==> src/rtl/mem_port_arbiter.sv <==
// mem_port_arbiter: round-robin two-requester arbiter and sequencer for the shared memory port
module mem_port_arbiter #(
   parameter int MAX_WAIT = 8
) (
   input  logic        clk,
   input  logic        rst_n,
   input  logic        req0,
   input  logic        req1,
   input  logic [31:0] addr0,
   input  logic [31:0] addr1,
   input  logic        we0,
   input  logic        we1,
   input  logic [31:0] wdata0,
   input  logic [31:0] wdata1,
   output logic        gnt0,
   output logic        gnt1,
   output logic        rvalid0,
   output logic        rvalid1,
   output logic [31:0] rdata,
   output logic        err,
   output logic        sel,
   output logic        mem_req,
   output logic [31:0] mem_addr,
   output logic [31:0] mem_wdata,
   output logic        mem_we,
   input  logic        mem_ready,
   input  logic [31:0] mem_rdata
);
   localparam int CW = $clog2(MAX_WAIT + 1);
   typedef enum logic [1:0] {IDLE, BUSY, DONE} state_t;
   state_t state;
   logic last;
   logic win;
   logic timeout;
   logic [CW-1:0] wait_cnt;
   assign win = req1 & (~req0 | ~last);
   assign timeout = wait_cnt == CW'(MAX_WAIT - 1);
   always_ff @(posedge clk or negedge rst_n) begin
      if (!rst_n) begin
         state <= IDLE;
         last <= 1'b1;
         sel <= 1'b0;
         wait_cnt <= '0;
         gnt0 <= 1'b0;
         gnt1 <= 1'b0;
         rvalid0 <= 1'b0;
         rvalid1 <= 1'b0;
         err <= 1'b0;
         rdata <= '0;
         mem_req <= 1'b0;
         mem_addr <= '0;
         mem_wdata <= '0;
         mem_we <= 1'b0;
      end else begin
         gnt0 <= 1'b0;
         gnt1 <= 1'b0;
         rvalid0 <= 1'b0;
         rvalid1 <= 1'b0;
         err <= 1'b0;
         case (state)
            IDLE: if (req0 | req1) begin
               mem_addr <= win ? addr1 : addr0;
               mem_wdata <= win ? wdata1 : wdata0;
               mem_we <= win ? we1 : we0;
               sel <= win;
               last <= win;
               wait_cnt <= '0;
               gnt0 <= ~win;
               gnt1 <= win;
               mem_req <= 1'b1;
               state <= BUSY;
            end
            BUSY: if (mem_ready | timeout) begin
               rdata <= (mem_ready & ~mem_we) ? mem_rdata : '0;
               err <= ~mem_ready;
               rvalid0 <= ~sel;
               rvalid1 <= sel;
               mem_req <= 1'b0;
               state <= DONE;
            end else begin
               wait_cnt <= wait_cnt + CW'(1);
            end
            default: state <= IDLE;
         endcase
      end
   end
endmodule

==> config.mk <==
export PLATFORM = asap7
export DESIGN_NAME = mem_port_arbiter
export DESIGN_NICKNAME = d
export VERILOG_FILES = /design/src/rtl/mem_port_arbiter.sv
export SDC_FILE = /design/constraint.sdc
export NUM_CORES = 1
export LEC_CHECK = 0
export BUFFER_PORTS_ARGS = -buffer_cell BUFx4_ASAP7_75t_R
export CORE_MARGIN = 0.75
export CORE_UTILIZATION = 40
export CORNER = BC
export DETAILED_ROUTE_END_ITERATION = 10
export PLACE_DENSITY = 0.73
export SLEW_MARGIN = 25
export SYNTH_ARGS = -nofsm -noshare
export SYNTH_HDL_FRONTEND = slang
export SYNTH_SLANG_ARGS = --single-unit
==> constraint.sdc <==
# times in ps, capacitances in fF
create_clock -name clk -period 150 [get_ports clk]
set_input_delay 30 -clock clk [delete_from_list [all_inputs] [get_ports clk]]
set_output_delay 30 -clock clk [all_outputs]
set_load 1 [all_outputs]
* Yosys cells after proc, flatten, opt, wreduce, memory -nomap -nowiden
Index checks and enable logic that the tools add are counted.
** Storage, ports and cells
- Register bits after elaboration :: 111
- Output and inout port bits :: 104
- Logic and storage cells :: 61
** Operators by class
- $add $sub $neg :: 1
- Equality and inequality tests :: 5
- Mux-type cells :: 23
- Bitwise operators :: 11
- Reduce and logical (&&, ||, !) cells :: 7
** Operators by type and width (count)
- $mux W32 :: 3
- $mux W1 :: 13
- $mux W4 :: 2
- $pmux W4 S2 :: 1
- $ne A2 B2 Y1 const B :: 3
- $not A1 Y1 :: 6
- $reduce_and A2 Y1 :: 3
- $reduce_and A3 Y1 :: 2
- $add A4 B1 Y4 const B :: 1
- $eq A4 B3 Y1 const B :: 1
- $mux W2 :: 2
- $pmux W2 S2 :: 1
- $or A1 B1 Y1 :: 3
- $and A1 B1 Y1 :: 2
- $eq A2 B1 Y1 const B :: 1
- $logic_not A2 Y1 :: 1
- $pmux W1 S2 :: 1
- $reduce_bool A2 Y1 :: 1

* Longest topological paths before layout
Gate-level depths: netlist of the first run.
- Word-level depth :: 6
- Depth in mapped cells :: 6
- Depth with buffers taken out :: 4

* Worst setup path before layout of the first run
No wires, ideal clock.
- Path kind :: register to register
- Start point :: register wait_cnt[2]
- End point :: register rdata[18]
- Library setup time :: 14.8 ps
- Period minus slack after synthesis :: 165.1 ps
- Required time :: 135.2 ps
- Slack :: -15.1 ps
- Path buffers :: 1
- Stages on the path, launching flop included :: 6
- Arrival time :: 150.3 ps
- Cell sequence :: DFFASRHQNx1 NOR3x1 AO21x2 NAND2x2 BUFx2 AO22x1
** On the way
- Longest elaborated chain between the ends :: 3
** Ends and longest elaborated chain
- start: declaration :: line 35 : logic [CW-1:0] wait_cnt;
- start signal: assignment :: line 81 : wait_cnt <= wait_cnt + CW'(1);
- $eq A4 B3 Y1 :: line 37 : assign timeout = wait_cnt == CW'(MAX_WAIT - 1);
- $or A1 B1 Y1 :: line 73 : BUSY: if (mem_ready | timeout) begin
- $reduce_and A2 Y1 (no source line)
- end signal: assignment :: line 74 : rdata <= (mem_ready & ~mem_we) ? mem_rdata : '0;
- end: declaration :: line 19 : output logic [31:0] rdata,
No other way between the ends.
A chain may end at the register's enable or synchronous reset.

* Final worst setup path of the first run
- Start point :: register state[1]
- End point :: register mem_wdata[28]
** On the way
- Longest elaborated chain between the ends :: 2
** Ends and longest elaborated chain
- start: declaration :: line 31 : state_t state;
- start signal: assignment :: line 40 : state <= IDLE;
- start signal: assignment :: line 71 : state <= BUSY;
- start signal: assignment :: line 79 : state <= DONE;
- $logic_not A2 Y1 :: line 60 : case (state)
- $reduce_and A2 Y1 (no source line)
- end signal: assignment :: line 63 : mem_wdata <= win ? wdata1 : wdata0;
- end: declaration :: line 24 : output logic [31:0] mem_wdata,
No other way between the ends.

==> key figures, run 1 <==
Status
  – Status: complete, but fails checks
  – Failing checks: negative setup slack

Pwr
  – Share of total power in sequential cells: 31.2%
  – VDD IR max: approximately 12 mV
  – Leak: 65.9 nW
  – Psw: between 0.002 and 0.0025 W
  – Switching Share: 32.0%
  – P_int: approximately 0.0045 W
  – Pwr Density: 51100 nW/µm²
  – Comb power frac: between 50% and 60%
  – Power, Total: between 0.006 and 0.007 W
  – Clk pwr share: 10.0%

Timing
  – Slew @ Worst Pin: ~59 ps
  – Max Fclk: 5.90 GHz
  – Final Max Tran Viols: 0
  – Final hold vios: 0
  – Minimum clock period: about 170 ps
  – Max-slew headroom: 81.4%
  – Unrepaired setup endpoints after global routing: yes
  – Final Cycle Share: 113%
  – Final WS setup: -19.6 ps
  – Setup Skew: ~4.2 ps
  – Setup-failing EPs final: roughly 130

Worst setup path
  – Critical Path Source: state[1]
  – WP buf/inv: 1
  – Crit-path cells: AND2x4, OAI21x1, BUFx6f, AO222x2
  – Delay-heaviest family, CP: compound AO/OA/AOI/OAI gates
  – Critical path endpoint category: flop
  – Crit path DAT: between 200 and 250 ps
  – Crit start category: flop
  – CP max stage cell: DFFASRHQNx1
  – CP required: around 200 ps
  – WS Path Type: reg2reg
  – CP max stage delay: 51 ps
  – Worst R2R Start: state[1]
  – CP Max Fanout: 32

Routing
  – Routed Antenna Nets: 0
  – Router iterations before antenna repair: 4
  – Drt via density: around 6.3
  – DRC violations left: 0
  – Routed WL: around 2.2 mm
  – Routed length per instance: 1.96 µm
  – Initial DRC Count: between 150 and 200
  – Routed vias: approximately 7100

Finish
  – Most frequent cells in the layout: BUFx4 (175), BUFx2 (121), DFFASRHQNx1 (111), TIEHIx1 (111), INVx1 (99)
  – Fin util: between 70% and 80%
  – Number of diodes: 0
  – Filler instances: 829
  – Commonest non-fill, non-tap cell in the layout: BUFx4
  – Final nets: around 1200
  – Synthesis-to-layout area growth: 74.6%
  – Share of cells above drive strength 1: 60.0%

GRT
  – First-pass GRT wire length: between 3 and 4 mm
  – GRT Total Usage: around an eighth
  – Pin count of the biggest net entering global routing: 33
  – Aggregate global routing overflow: 0
  – Vias in the first global route: 7035

Synthesis
  – Post-synthesis cell count: 451
  – Register bit total from synthesis: ~110
  – Syn Std Cell Area: ~74 µm²
  – Count of different cell masters after synthesis: 25
  – Syn_area_per_cell: 0.164 µm²
  – Ys Warns: 1
  – Post-synthesis sequential area ratio: between 50% and 60%

Clock tree
  – Later-pin clock latency in the skew report: between 50 and 60 ps
  – H-tree level count: 3
  – Root Driver: BUFx4
  – CTS Buf Count: 9
  – CTS tree: done
  – Clk buf depth: 2
  – Clock transition at path regs: between 20 and 25 ps
  – Sink Count: about 110

Worst hold path
  – Worst hold path startpoint: mem_ready
  – Hold crit path type: in2reg

Job
  – Max Cap Viol: 0

Floorplan
  – Site row count: 50
  – Die ar.: 228 µm²
  – Initial Utilization: about 40%
  – Die width: 15.1 µm
  – I/O pin total: approximately 270
  – Placeable Area: 183 µm²
  – Die H: ~15 µm

Placement
  – IO buf count: 270
  – DP HPWL: ~1.5 mm
  – Final Wtd Congestion: between 0.6 and 0.7
power groups by stage:
| stage | clock [W] | combinational, W | sequential [W] |
|---|---|---|---|
| after floorplan | 0 | 0.00181 | 0.00207 |
| after global placement | 0 | 0.00301 | 0.00209 |
| after detailed placement | 0 | 0.00305 | 0.00209 |
| after CTS | 0.000662 | 0.00356 | 0.00204 |
| after global routing | 0.000693 | 0.00402 | 0.00208 |
| final | 0.000660 | 0.00387 | 0.00206 |
registers in the layout, indices dropped and copies added, names as in the netlist, 2 cells and up:
name / flops
mem_addr: 32
rdata: 32
mem_wdata: 32
wait_cnt: 4
state: 2
synth_stat cells (all sizes together):
master | instances | area [µm²]
OA211 | 24 | 2.80
OAI21 | 3 | 0.350
AO222 | 43 | 7.52
INV | 110 | 4.81
BUF | 34 | 3.02
TIEHI | 1 | 0.0437
DFFASRHQN | 111 | 42.1
OA21 | 25 | 2.55
AO21 | 28 | 2.46
AND3 | 4 | 0.350
NOR2 | 2 | 0.175
OA22 | 1 | 0.146
NAND2 | 24 | 2.16
AOI211 | 1 | 0.175
AND2 | 5 | 0.554
XOR2 | 1 | 0.160
NOR3 | 1 | 0.160
AO22 | 32 | 4.20
OAI22 | 1 | 0.146
worst paths after layout:
kind / to / slack (ps) / cells after the start
max: mem_wdata[28] / -20 / 4
min: wait_cnt[1] / 5 / 3
max reg2reg: mem_wdata[28] / -20 / 4
min reg2reg: wait_cnt[3] / 41 / 1
max in group asynchronous: mem_wdata[18] / 93 / 4
min in group asynchronous: rdata[28] / 8 / 3
layout make-up:
cell class	count	area, µm²	area share (%)
tap	100	2.92	2.26
clock inverter	4	0.408	0.317
inverter	110	4.97	3.86
multi-input combinational	195	23.9	18.6
tie	111	4.86	3.76
clock buffer	12	1.50	1.16
sequential	111	42.1	32.6
timing repair buffer	493	48.3	37.5
repair_timing:
item / in CTS / in global routing
hold endpoints to repair: 99 / 7
resized for setup: 104 / 40
pin swaps: 1 / 4
setup buffers: 41 / 27
hold buffers: 114 / 7
cloned: 1 / 0
endpoints found under the setup margin: 196 / 207
per-stage QoR:
stage | instance area, µm² | setup TNS (ps) | instances | hold slack, ps | setup WS, ps
2_1_floorplan | 79.3 | -717 | 561 | 4.21 | -11.9
3_3_place_gp | 110 | -504 | 930 | 39.0 | -9.16
3_5_place_dp | 110 | -681 | 930 | 39.6 | -11.2
4_1_cts | 125 | -803 | 1102 | 0.0334 | -10.1
5_1_grt | 129 | -1666 | 1136 | 0.729 | -15.9
6_report | 129 | -1048 | 1136 | 4.76 | -19.6
tightest hold or removal path, stage by stage:
cell and delay, ps:
BUFx4 17, AO21x1 14, AOI211x1 7
logic make-up after synthesis:
| group | count (synthesis) | synth area share, % |
|---|---|---|
| and+or+nand+nor | 36 | 4.60 |
| DFF | 111 | 57.0 |
| xor gates and xnor gates | 1 | 0.217 |
| other | 1 | 0.0592 |
| AOI/OAI and AO/OA | 158 | 27.6 |
| buffers and inverters | 144 | 10.6 |
layer usage:
layer | routed length [µm] | global-route usage, %
M2 | 717 | 23.7
M3 | 1110 | 24.1
M4 | 273 | 4.98
M5 | 122 | 4.54
M6 | 0 | 0
M7 | 0 | 0
(Power assumes the default switching activity.)
==> inputs of run 2 (changes only) <==
--- a/config.mk
+++ b/config.mk
@@ -5,7 +5,7 @@
 export SDC_FILE = /design/constraint.sdc
 export NUM_CORES = 1
 export LEC_CHECK = 0
-export BUFFER_PORTS_ARGS = -buffer_cell BUFx4_ASAP7_75t_R
+export BUFFER_PORTS_ARGS = -buffer_cell BUFx2_ASAP7_75t_R
 export CORE_MARGIN = 0.75
 export CORE_UTILIZATION = 40
 export CORNER = BC
==> key figures, run 2 (synthesis results as in run 1) <==
Timing
  – Setup-failing EPs final: 113 (-15%)
  – Final WS setup: -13.6 ps (+6.04 ps)
  – Setup Skew: 4.25 ps (+0.0793 ps)
  – Final hold vios: 0 (unchanged)
  – Minimum clock period: 164 ps (-6.04 ps)
  – Hold WS: 3.03 ps (-1.73 ps)
  – Final Max Tran Viols: 0 (unchanged)
  – Max-slew headroom: 66.8% (-15 points)
  – Unrepaired setup endpoints after global routing: yes
  – Max Fclk: 6.11 GHz (+3.7%)
  – Slew @ Worst Pin: 106 ps (+46.7 ps)
  – Fin Setup TNS: -787 ps (+261 ps)
  – Final Cycle Share: 109% (-4.0 points)

Worst setup path
  – CP max stage delay: 49 ps (-2 ps)
  – CP max stage cell: DFFASRHQNx1
  – CP Max Fanout: 19 (-41%)
  – Crit path DAT: 208 ps (-8 ps)
  – Crit-path cells: AND2x4, OA211x2, BUFx6f, AO222x2
  – Worst R2R Start: state[1]
  – Reg2reg setup slack: -14 ps (+6 ps)
  – Critical path endpoint category: flop
  – Worst reg2reg path endpoint: mem_wdata[4]
  – Reg2reg path depth: 4 (unchanged)
  – WS Path Type: reg2reg
  – CP required: 194 ps (about the same)
  – Crit start category: flop

Clock tree
  – H-tree level count: 3 (unchanged)
  – Sink Count: 111 (unchanged)
  – Root Driver: BUFx4
  – CTS Buf Count: 9 (unchanged)
  – CTS tree: done
  – Clk buf depth: 2 (unchanged)
  – Clock transition at path regs: 23 ps (about the same)
  – Later-pin clock latency in the skew report: 50 ps (about the same)

Routing
  – DRC violations left: 0 (unchanged)
  – Routed length per instance: 1.87 µm (-4.4%)
  – Drt via density: 6.23 (-0.33%)
  – Routed vias: 7248 (+2.0%)
  – Routed Antenna Nets: 0 (unchanged)
  – Routed WL: 2.17 mm (-2.2%)
  – Router iterations before antenna repair: 4 (unchanged)
  – Initial DRC Count: 207 (+7.3%)

Finish
  – Share of cells above drive strength 1: 63.4% (+3.4 points)
  – Synthesis-to-layout area growth: 66.9%
  – Most frequent cells in the layout: BUFx2 (327), BUFx3 (172), DFFASRHQNx1 (111), TIEHIx1 (111), INVx1 (108)
  – Fin util: 67.4% (-3.1 points)
  – Top flop regs: mem_addr: 32 flops, mem_wdata: 32 flops, rdata: 32 flops
  – Number of diodes: 0 (unchanged)
  – Commonest non-fill, non-tap cell in the layout: BUFx2
  – Final nets: 1225 (+2.3%)
  – Filler instances: 840 (+1.3%)

GRT
  – GRT Total Usage: 10.9% (-0.81 points)
  – Aggregate global routing overflow: 0 (unchanged)
  – Vias in the first global route: 6733 (-4.3%)
  – First-pass GRT wire length: 3.21 mm (-5.8%)
  – Pin count of the biggest net entering global routing: 55 (+67%)

Floorplan
  – Die H: 15.1 µm (unchanged)
  – Die ar.: 228 µm² (unchanged)
  – I/O pin total: 271 (unchanged)
  – Die width: 15.1 µm (unchanged)
  – Initial Utilization: 40.4% (unchanged)
  – Site row count: 50 (unchanged)
  – Placeable Area: 183 µm² (unchanged)

Pwr
  – Leak: 60.6 nW (-8.0%)
  – VDD IR max: 12.0 mV (+0.90%)
  – Pwr Density: 50700 nW/µm² (-0.74%)

Worst hold path
  – Worst hold path startpoint: mem_ready
  – Hold depth: 3 (unchanged)
  – Worst Hold End: wait_cnt[1]
  – Hold crit path type: in2reg

Status
  – Failing checks: negative setup slack
  – Status: complete, but fails checks

Job
  – Max Cap Viol: 0 (unchanged)

Placement
  – DP HPWL: 1.39 mm (-10%)
  – Final Wtd Congestion: 0.562 (-9.7%)
  – IO buf count: 270 (unchanged)
[run 2: cell count changes in the layout (fill, tap and decap cells not counted), sizes merged]
cell,previous run,this run
BUF,505,532
[run 2: critical path, delay by kind of cell (launching register included)]
| family | cells | cell delay [ps] |
|---|---|---|
| buf+inv | 1 | 19 |
| compound gates | 2 | 65 |
| flops | 1 | 49 |
| simple gates | 1 | 19 |
[run 2: how the worst max path moves through the flow]
stage	start	endpoint	slack, ps	cells past startpoint
after floorplan	wait_cnt[0]	rdata[18]	-12	5
after global placement	state[0]	mem_wdata[1]	-5	4
after detailed placement	state[1]	mem_addr[17]	-5	5
after CTS	state[1]	mem_addr[17]	-9	5
after global routing	state[1]	mem_addr[23]	-16	5
final	state[1]	mem_wdata[4]	-14	4
[run 2: layout make-up]
type	count	area [µm²]	share of cell area, %
clock buffer	12	1.24	1.01
clock inverter	4	0.365	0.296
inverter	110	4.84	3.93
multi-input combinational	195	24.7	20.0
sequential	111	42.1	34.1
tap	100	2.92	2.36
tie	111	4.86	3.94
timing repair buffer	520	42.3	34.3
[run 2: per-layer routing]
layer | track usage, % | routed length, µm
M4 | 4.26 | 286
M5 | 4.48 | 120
M2 | 23.3 | 702
M3 | 21.6 | 1070
M7 | 0 | 0
M6 | 0 | 0
[run 2: report_power, final]
group          switching [W]  internal [W]  total (W)
Clock               0.000373      0.000210   0.000583
Combinational        0.00145       0.00218    0.00363
Sequential          0.000217       0.00183    0.00205
Total                0.00204       0.00422    0.00626
[run 2: through the flow]
step,area (µm²),setup slack (ps),total power (W),std cells
after CTS,117,-9.14,0.00569,1110
after detailed placement,102,-5.36,0.00476,930
after global placement,102,-5.12,0.00474,930
after floorplan,79.3,-11.9,0.00388,561
after global routing,123,-15.6,0.00646,1163
final,123,-13.6,0.00626,1163
[run 2: what timing repair did]
| item | in CTS | in global routing |
|---|---|---|
| endpoints found under the hold margin | 89 | 8 |
| setup endpoints to repair | 124 | 200 |
| resized for setup | 58 | 101 |
| gates cloned | 3 | 3 |
| setup buffers | 17 | 42 |
| pin swaps | 5 | 7 |
| hold buffers | 144 | 8 |
==> inputs of run 3 (changes only) <==
--- a/config.mk
+++ b/config.mk
@@ -6,11 +6,13 @@
 export NUM_CORES = 1
 export LEC_CHECK = 0
 export BUFFER_PORTS_ARGS = -buffer_cell BUFx2_ASAP7_75t_R
+export CELL_PAD_IN_SITES_DETAIL_PLACEMENT = 1
+export CELL_PAD_IN_SITES_GLOBAL_PLACEMENT = 2
 export CORE_MARGIN = 0.75
-export CORE_UTILIZATION = 40
+export CORE_UTILIZATION = 27
 export CORNER = BC
 export DETAILED_ROUTE_END_ITERATION = 10
-export PLACE_DENSITY = 0.73
+export PLACE_DENSITY_LB_ADDON = 0.1
 export SLEW_MARGIN = 25
 export SYNTH_ARGS = -nofsm -noshare
 export SYNTH_HDL_FRONTEND = slang
==> key figures, run 3 (synthesis results as in run 1) <==
Pwr
  – VDD IR max: 15.6 mV (+30%)
  – Power, Total: 0.00651 W (+4.1%)
  – Pwr Density: 51200 nW/µm² (+0.86%)
  – Leak: 63.9 nW (+5.4%)

Floorplan
  – Die H: 18.0 µm (+20%)
  – Die ar.: 325 µm² (+43%)
  – I/O pin total: 271 (unchanged)
  – Placeable Area: 272 µm² (+49%)
  – Die width: 18.0 µm (+20%)
  – Initial Utilization: 27.1% (-13 points)
  – Site row count: 61 (+22%)

Routing
  – DRC violations left: 0 (unchanged)
  – Initial DRC Count: 188 (-9.2%)
  – WL M3: 1.17 mm (+9.6%)
  – M4 WL post-DR: 211 µm (-26%)
  – Routed length per instance: 2.00 µm (+6.8%)
  – Routed WL: 2.39 mm (+10%)
  – Drt via density: 5.97 (-4.2%)
  – Routed Antenna Nets: 0 (unchanged)
  – WL M2: 882 µm (+26%)
  – Routed vias: 7150 (-1.4%)
  – Router iterations before antenna repair: 4 (unchanged)

Worst setup path
  – Crit-path cells: AND2x4, OA211x2, BUFx3, AO222x2
  – CP max stage delay: 47 ps (about the same)
  – WS Path Type: reg2reg
  – Crit start category: flop
  – CP Max Fanout: 9 (-10)
  – CP required: 197 ps (+3 ps)
  – Critical path endpoint category: flop
  – CP max stage cell: DFFASRHQNx1
  – Crit path DAT: 209 ps (about the same)

GRT
  – Pin count of the biggest net entering global routing: 38 (-31%)
  – First-pass GRT wire length: 3.63 mm (+13%)
  – Vias in the first global route: 7243 (+7.6%)
  – GRT Total Usage: 8.71% (-2.2 points)
  – Aggregate global routing overflow: 0 (unchanged)

Timing
  – Max-slew headroom: 78.8% (+12 points)
  – Setup-failing EPs final: 122 (+8.0%)
  – Max Fclk: 6.18 GHz (+1.1%)
  – Slew @ Worst Pin: 67.7 ps (-38.4 ps)
  – Final Cycle Share: 108% (-1.2 points)
  – Minimum clock period: 162 ps (-1.79 ps)
  – Final hold vios: 0 (unchanged)
  – Setup Skew: 3.55 ps (-0.695 ps)
  – Unrepaired setup endpoints after global routing: yes
  – Final Max Tran Viols: 0 (unchanged)
  – Final WS setup: -11.8 ps (+1.79 ps)
  – Fin Setup TNS: -827 ps (-39.8 ps)

Finish
  – Commonest non-fill, non-tap cell in the layout: BUFx2
  – Share of cells above drive strength 1: 65.0% (+1.6 points)
  – Number of diodes: 0 (unchanged)
  – Seq. cell area: 42.1 µm² (unchanged)
  – Final non-filler cell total: 1198 (+3.0%)
  – Synthesis-to-layout area growth: 72.3%
  – Area of the multi-input gates: 25.6 µm² (+3.7%)
  – Fin util: 46.8% (-21 points)
  – Filler instances: 1884 (+120%)
  – Most frequent cells in the layout: BUFx2 (326), BUFx3 (183), DFFASRHQNx1 (111), TIEHIx1 (111), INVx1 (109)
  – Fin area: 127 µm² (+3.2%)
  – Top flop regs: mem_addr: 32 flops, mem_wdata: 32 flops, rdata: 32 flops
  – Final nets: 1238 (+1.1%)

Placement
  – # placed instances: 957 (+2.9%)
  – IO buf count: 270 (unchanged)
  – Final Wtd Congestion: 0.553 (-1.5%)
  – DP HPWL: 1.69 mm (+22%)
  – Cell area after placement: 103 µm² (+1.1%)

Clock tree
  – CTS tree: done
  – CTS Buf Count: 9 (unchanged)
  – H-tree level count: 3 (unchanged)
  – Later-pin clock latency in the skew report: 51 ps (about the same)
  – Sink Count: 111 (unchanged)
  – Root Driver: BUFx4
  – Clock transition at path regs: 26 ps (+3 ps)
  – Clk buf depth: 2 (unchanged)

Job
  – Max Cap Viol: 0 (unchanged)

Worst hold path
  – Hold crit path type: in2reg

Status
  – Status: complete, but fails checks
  – Failing checks: negative setup slack
run 3: changes by cell type in the layout (fill, tap and decap cells not counted), sizes merged:
cell | previous run | this run
BUF | 532 | 544
CKINVDC | 0 | 1
run 3: final timing paths:
check                                  from            to  slack (ps)  cells past startpoint
worst max-delay path               state[0]  mem_wdata[1]         -12                      4
worst min-delay path              addr0[20]  mem_addr[20]           3                      3
worst max register to register     state[0]  mem_wdata[1]         -12                      4
worst min register to register  wait_cnt[3]   wait_cnt[3]          41                      1
max in group asynchronous             rst_n   mem_addr[7]         115                      3
min in group asynchronous             rst_n       mem_req           6                      3
run 3: critical path, delay by kind of cell, from the launching register on:
family                 cells  cell delay, ps
AOI/OAI and AO/OA          2              65
DFF                        1              47
buffers and inverters      1              24
and+or+nand+nor            1              20
run 3: stage by stage:
stage / worst slack [ps] / hold WS (ps)
after floorplan: -11.9 / 4.21
after global placement: -4.76 / 34.2
after detailed placement: -5.70 / 34.5
after CTS: -8.57 / 0.544
after global routing: -14.5 / 0.144
final: -11.8 / 2.53
run 3: repair_timing:
action                                 in CTS  in global routing
cloned                                      3                  3
pin swaps                                   7                  5
setup endpoints to repair                 174                204
endpoints found under the hold margin      84                  5
gates resized for setup                   129                 54
hold buffers                              152                  5
setup buffers                              33                 29
run 3: layout make-up:
class	instances	area share (%)
clock buffers	11	0.836
inverters	110	3.79
repair buffers	533	35.0
multi-input cells	195	20.1
tie cells	111	3.82
flip-flops and latches	111	33.1
well taps	122	2.80
clock inverters	5	0.573
run 3: power by group:
part | internal (W) | switching, W | total [W]
Clock | 0.000190 | 0.000398 | 0.000589
Combinational | 0.00235 | 0.00154 | 0.00389
Sequential | 0.00183 | 0.000209 | 0.00204
Total | 0.00437 | 0.00214 | 0.00651
run 3: layer usage:
metal	GRT usage [%]	part of all wire, %	vias to the layer above
M7	0	0	-
M1	-	-	2691
M5	3.39	5.5	0
M2	18.6	37	3847
M4	2.78	8.8	156
M3	18.0	49	456
M6	0	0	0
